`src/rtl/amplitude_scaler.sv`:
```
// Registered amplitude scaler: attenuates each sample by 2^-cur_sel, either toward zero
// or toward mid-scale, and ramps cur_sel one step per RAMP_DIV accepted samples.
module amplitude_scaler #(
  parameter int WIDTH    = 8,
  parameter int SEL_W    = 3,
  parameter int RAMP_DIV = 16,
  parameter int CENTERED = 0
) (
  input  logic             clk,
  input  logic             rst,
  input  logic             in_valid,
  input  logic [WIDTH-1:0] data_in,
  input  logic [SEL_W-1:0] amp_sel,
  output logic             out_valid,
  output logic [WIDTH-1:0] data_out,
  output logic [SEL_W-1:0] cur_sel,
  output logic             busy
);

  localparam int               CNT_W    = (RAMP_DIV > 1) ? $clog2(RAMP_DIV) : 1;
  localparam logic [CNT_W-1:0] CNT_LAST = CNT_W'(RAMP_DIV - 1);
  localparam logic [WIDTH-1:0] MID      = {1'b1, {(WIDTH-1){1'b0}}};

  typedef enum logic {
    ST_STEADY,
    ST_RAMP
  } state_t;

  // Offset-binary: flipping the MSB converts to/from two's complement, so the
  // arithmetic shift moves the sample toward mid-scale and can never wrap.
  function automatic logic [WIDTH-1:0] scale_sample(input logic [WIDTH-1:0] x,
                                                    input logic [SEL_W-1:0] sh);
    logic signed [WIDTH-1:0] d;
    logic [WIDTH-1:0]        res;
    d = $signed(x ^ MID);
    if (CENTERED != 0) begin
      res = $unsigned(d >>> sh) ^ MID;
    end else begin
      res = x >> sh;
    end
    return res;
  endfunction

  logic             r_vld_p1;
  logic [WIDTH-1:0] r_data_p1;
  logic [SEL_W-1:0] r_cur_sel;
  logic [CNT_W-1:0] r_cnt;

  state_t           w_state;
  logic             w_step_up;
  logic [SEL_W-1:0] w_cur_sel_nxt;
  logic [CNT_W-1:0] w_cnt_nxt;

  // amp_sel is unregistered, so the state follows the live comparison each cycle;
  // a target that returns to cur_sel drops straight into STEADY and clears the count.
  always_comb begin
    w_state       = (r_cur_sel == amp_sel) ? ST_STEADY : ST_RAMP;
    w_step_up     = (amp_sel > r_cur_sel);
    w_cur_sel_nxt = r_cur_sel;
    w_cnt_nxt     = r_cnt;
    case (w_state)
      ST_STEADY: w_cnt_nxt = '0;
      ST_RAMP: begin
        if (in_valid) begin
          if (r_cnt == CNT_LAST) begin
            w_cnt_nxt     = '0;
            w_cur_sel_nxt = w_step_up ? (r_cur_sel + 1'b1) : (r_cur_sel - 1'b1);
          end else begin
            w_cnt_nxt = r_cnt + 1'b1;
          end
        end
      end
      default: w_cnt_nxt = '0;
    endcase
  end

  // Stage p0 -> p1: scale with the pre-update shift, register with its valid
  always_ff @(posedge clk) begin
    if (rst) begin
      r_vld_p1  <= 1'b0;
      r_data_p1 <= '0;
      r_cur_sel <= '0;
      r_cnt     <= '0;
    end else begin
      r_vld_p1  <= in_valid;
      if (in_valid) begin
        r_data_p1 <= scale_sample(data_in, r_cur_sel);
      end
      r_cur_sel <= w_cur_sel_nxt;
      r_cnt     <= w_cnt_nxt;
    end
  end

  assign out_valid = r_vld_p1;
  assign data_out  = r_data_p1;
  assign cur_sel   = r_cur_sel;
  assign busy      = (r_cur_sel != amp_sel);

endmodule

```
`config.mk`:
```
export PLATFORM = asap7
export DESIGN_NAME = amplitude_scaler
export DESIGN_NICKNAME = d
export VERILOG_FILES = /design/src/rtl/amplitude_scaler.sv
export SDC_FILE = /design/constraint.sdc
export NUM_CORES = 1
export LEC_CHECK = 0
export BUFFER_PORTS_ARGS = -buffer_cell BUFx4_ASAP7_75t_R
export CAP_MARGIN = 5
export CORE_AREA = 1 1 6.5 6.7
export CORNER = TC
export DETAILED_ROUTE_END_ITERATION = 16
export DIE_AREA = 0 0 7.5 7.7
export GPL_ROUTABILITY_DRIVEN = 0
export PLACE_DENSITY = 0.85
export SLEW_MARGIN = 25
export SYNTH_ARGS = -nofsm -noshare
export SYNTH_HDL_FRONTEND = slang
export SYNTH_SLANG_ARGS = --single-unit
```
`constraint.sdc`:
```
# times in ps, capacitances in fF
create_clock -name clk -period 310 [get_ports clk]
set_input_delay 31 -clock clk [delete_from_list [all_inputs] [get_ports clk]]
set_output_delay 31 -clock clk [all_outputs]
set_load 2 [all_outputs]
```
==> flow_summary.toml <==
[sta]
relSlewSlack = 0.7918
min_period_over_period = 0.9370
setup_skew_after_layout_ps = 3.107
hold_slack_ps = 3.100
period_needed_ps = 290.5
final-max-slew-violation-count = 0
worst_pin_slew_ps = 66.61
rsz0062_at_grt = "false"
hold_violations = 0
final.setup.tns_ps = 0
finalSetupViolCount = 0
fmaxAchievable_ghz = 3.443

[die]
effective_utilization_at_floorplan = 0.5233
coreArea_sq_um = 29.45
dieWidth_microns = 7.500
num_io_pins = 27
die_area_sq_um = 57.75
num_rows = 20
die_height_microns = 7.700

[synth]
synth_flop_cell = "DFFHQNx1_ASAP7_75t_R"
synthesized_area_fraction_occupied_by_adder_cells = 0.01325
syn_avg_cell_area_sq_um = 0.1284
async_sr_flop_fraction = 0
synth-compound-area-share = 0.2460
synthSimpleGateAreaFrac = 0.2450
post_synth_xor_area_fraction = 0.07474
synth_area_leader_cell = "DFFHQNx1_ASAP7_75t_R"
postSynthNetCount = 135
synth.ff_latch_count = 16
synth.lib_cells_used.distinct = 28
number_of_instances_in_the_synthesized_netlist = 120
dominant_combinational_cell_family_by_area_after_synthesis = "compound AO/OA/AOI/OAI gates"
syn-cell-area_sq_um = 15.41
synth_largest_type_area_fraction = 0.3027
yosys_warnings = 1
synth-seq-area-share = 0.3027
ys_top_cells_by_area = "DFFHQNx1_ASAP7_75t_R 30%, OA211x2_ASAP7_75t_R 8.3%, AND2x2_ASAP7_75t_R 6.2%"

[critical_path]
cp-end-kind = "register"
timing.critical_path.slowest_stage_cell = "DFFHQNx1_ASAP7_75t_R"
crit_type = "reg2reg"
crit_path_cell_trace = "XNOR2x1 > NOR3x1 > INVx2 > NAND2x1 > FAx1 > XNOR2x1 > OR3x1 > AND3x1"
timing.critical_path.from_type = "register"
timing.critical_path.slowest_cell_delay_ps = 75
crit_path_frequent_cell = "XNOR2x1_ASAP7_75t_R"
path_max_fanout = 6
endpoint_required_time_on_the_critical_path_ps = 344
arrival_ps = 325

[routing]
viasPerCell = 5.898
avgRoutedWirePerCell_microns = 1.505
number_of_optimization_iterations_in_the_first_detailed_route_pass = 3
drt_drc_violations_left = 0
antenna_violating_nets_post_route = 0
drt-total-wl_microns = 280
num_vias = 1097
drt_first_iter_violations = 33

[global_routing]
globalRouteTotalUtil = 0.06510
groute.layer.m3.usage = 0.1524
globalRoutem2Util = 0.1105
gr-usage-m4 = 0.02615
number_of_global_route_vias_before_repair = 1198
grt_start_max_net_pins = 20
global_route_wire_length_before_repair_microns = 492
grt.overflow.total = 0
busiest_layer = "M3"

[power_and_ir_drop]
power_switching_uw = 32.73
cellLeakagePower_nw = 16.87
cell_pwr_density_nw_per_um2 = 6519
ir_worst_vdd_mv = 4.266
power_frac_comb = 0.229
seqPwrFrac = 0.536
power.internal_uw = 89.76
clock_power_share = 0.235
share_of_total_power_consumed_by_net_switching = 0.2672

[placement]
placed_cells_incl_taps = 183
dpl-instance-area_sq_um = 18.57
dp.final_hpwl_microns = 234.3
placement.io_buffers = 26

[finish]
fin_cells = 186
antenna_cells = 0
finish.instance_area_sq_um = 18.79
fill_cells = 166
layout.cells.most_common_list = "26 x BUFx4_ASAP7_75t_R, 16 x DFFHQNx1_ASAP7_75t_R, 14 x INVx1_ASAP7_75t_R"
syn_to_final_growth_pct = 21.95
layout_commonest_cell = "BUFx4_ASAP7_75t_R"
utilization = 0.6381
num-nets-final = 163
post_route_cells_drive_above_1_share = 0.4795

[clock_tree]
hold_buffers = 0
cts_inserted_buffers = 3
cts_root_buffer = "BUFx2_ASAP7_75t_R"
clock-sinks = 16
cts_setup_buffers = 0
tritoncts = "done"
worstSkewPairLatency_ps = 43
cts_repair_resize_count = 0
cts.reportedPaths.clkPinSlew_ps = 27
htree_levels = 1
cts.path.max_buffers = 2

[outcome]
run_status = "finished, final reports clean"

[hold_path]
hold_path.class = "in2reg"

[run]
max_cap_violations = 0
-- per-layer routing --
metal | vias to the layer above | routed length [microns]
M7 | - | 0
M2 | 567 | 88
M4 | 21 | 17
M1 | 459 | -
M5 | 0 | 17
M3 | 50 | 156
M6 | 0 | 0
-- cell type report --
class,count,area [sq um],share of cell area
inverters,19,0.9040,0.04810
multi-input cells,79,8.923,0.4748
repair buffers,29,2.916,0.1552
well taps,40,1.166,0.06206
flip-flops and latches,16,4.666,0.2483
clock buffers,3,0.2187,0.01164
-- cells in the mapped netlist (2+ instances only) --
master	instances
NOR3x1_ASAP7_75t_R	2
INVx2_ASAP7_75t_R	5
AND3x1_ASAP7_75t_R	5
BUFx12f_ASAP7_75t_R	2
OAI22x1_ASAP7_75t_R	2
DFFHQNx1_ASAP7_75t_R	16
AND2x2_ASAP7_75t_R	11
OA211x2_ASAP7_75t_R	11
AND4x2_ASAP7_75t_R	3
XNOR2x2_ASAP7_75t_R	4
AO21x1_ASAP7_75t_R	5
OA21x2_ASAP7_75t_R	2
AOI21x1_ASAP7_75t_R	3
OAI21x1_ASAP7_75t_R	3
INVx1_ASAP7_75t_R	14
OR3x1_ASAP7_75t_R	8
BUFx3_ASAP7_75t_R	2
AOI211x1_ASAP7_75t_R	4
NAND2x1_ASAP7_75t_R	8
XNOR2x1_ASAP7_75t_R	2
-- registers in the layout, indices dropped and copies added (netlist names) --
| register | cells |
|---|---|
| data_out | 8 |
| r_cnt | 4 |
| cur_sel | 3 |
| out_valid | 1 |
-- worst paths after layout --
check	startpoint	end	slack (ps)	cells past startpoint
max	cur_sel[2]	cur_sel[2]	20	8
min	rst	data_out[2]	3	2
max reg2reg	cur_sel[2]	cur_sel[2]	20	8
min reg2reg	data_out[0]	data_out[0]	60	1
-- metrics by stage --
stage | setup slack [ps] | power (mW)
2_1_floorplan | 22.05 | 0.08537
3_3_place_gp | 27.29 | 0.09580
3_5_place_dp | 17.87 | 0.09641
4_1_cts | 20.32 | 0.1229
5_1_grt | 8.438 | 0.1260
6_report | 19.53 | 0.1225
-- kinds of logic (layout without fill, tap and decap cells) --
group | Yosys count | in the layout
AOI/OAI and AO/OA | 31 | 31
buffers and inverters | 25 | 51
xor gates and xnor gates | 7 | 7
DFF | 16 | 16
and+or+nand+nor | 40 | 40
adders and majority gates | 1 | 1
-- critical path: cells and delay by family (launching register included) --
kind | cells | cell delay, ps
xor gates and xnor gates | 2 | 67
adders and majority gates | 1 | 31
DFF | 1 | 75
buffers and inverters | 1 | 19
and+or+nand+nor | 4 | 88
-- power by group through the flow --
stage	combinational [mW]	clock (mW)	sequential (mW)
6_report	0.0280	0.0288	0.0657
5_1_grt	0.0293	0.0309	0.0659
4_1_cts	0.0282	0.0289	0.0657
3_5_place_dp	0.0282	0	0.0683
3_3_place_gp	0.0276	0	0.0682
2_1_floorplan	0.0173	0	0.0680
No activity file was read; power rests on OpenSTA's default activity.
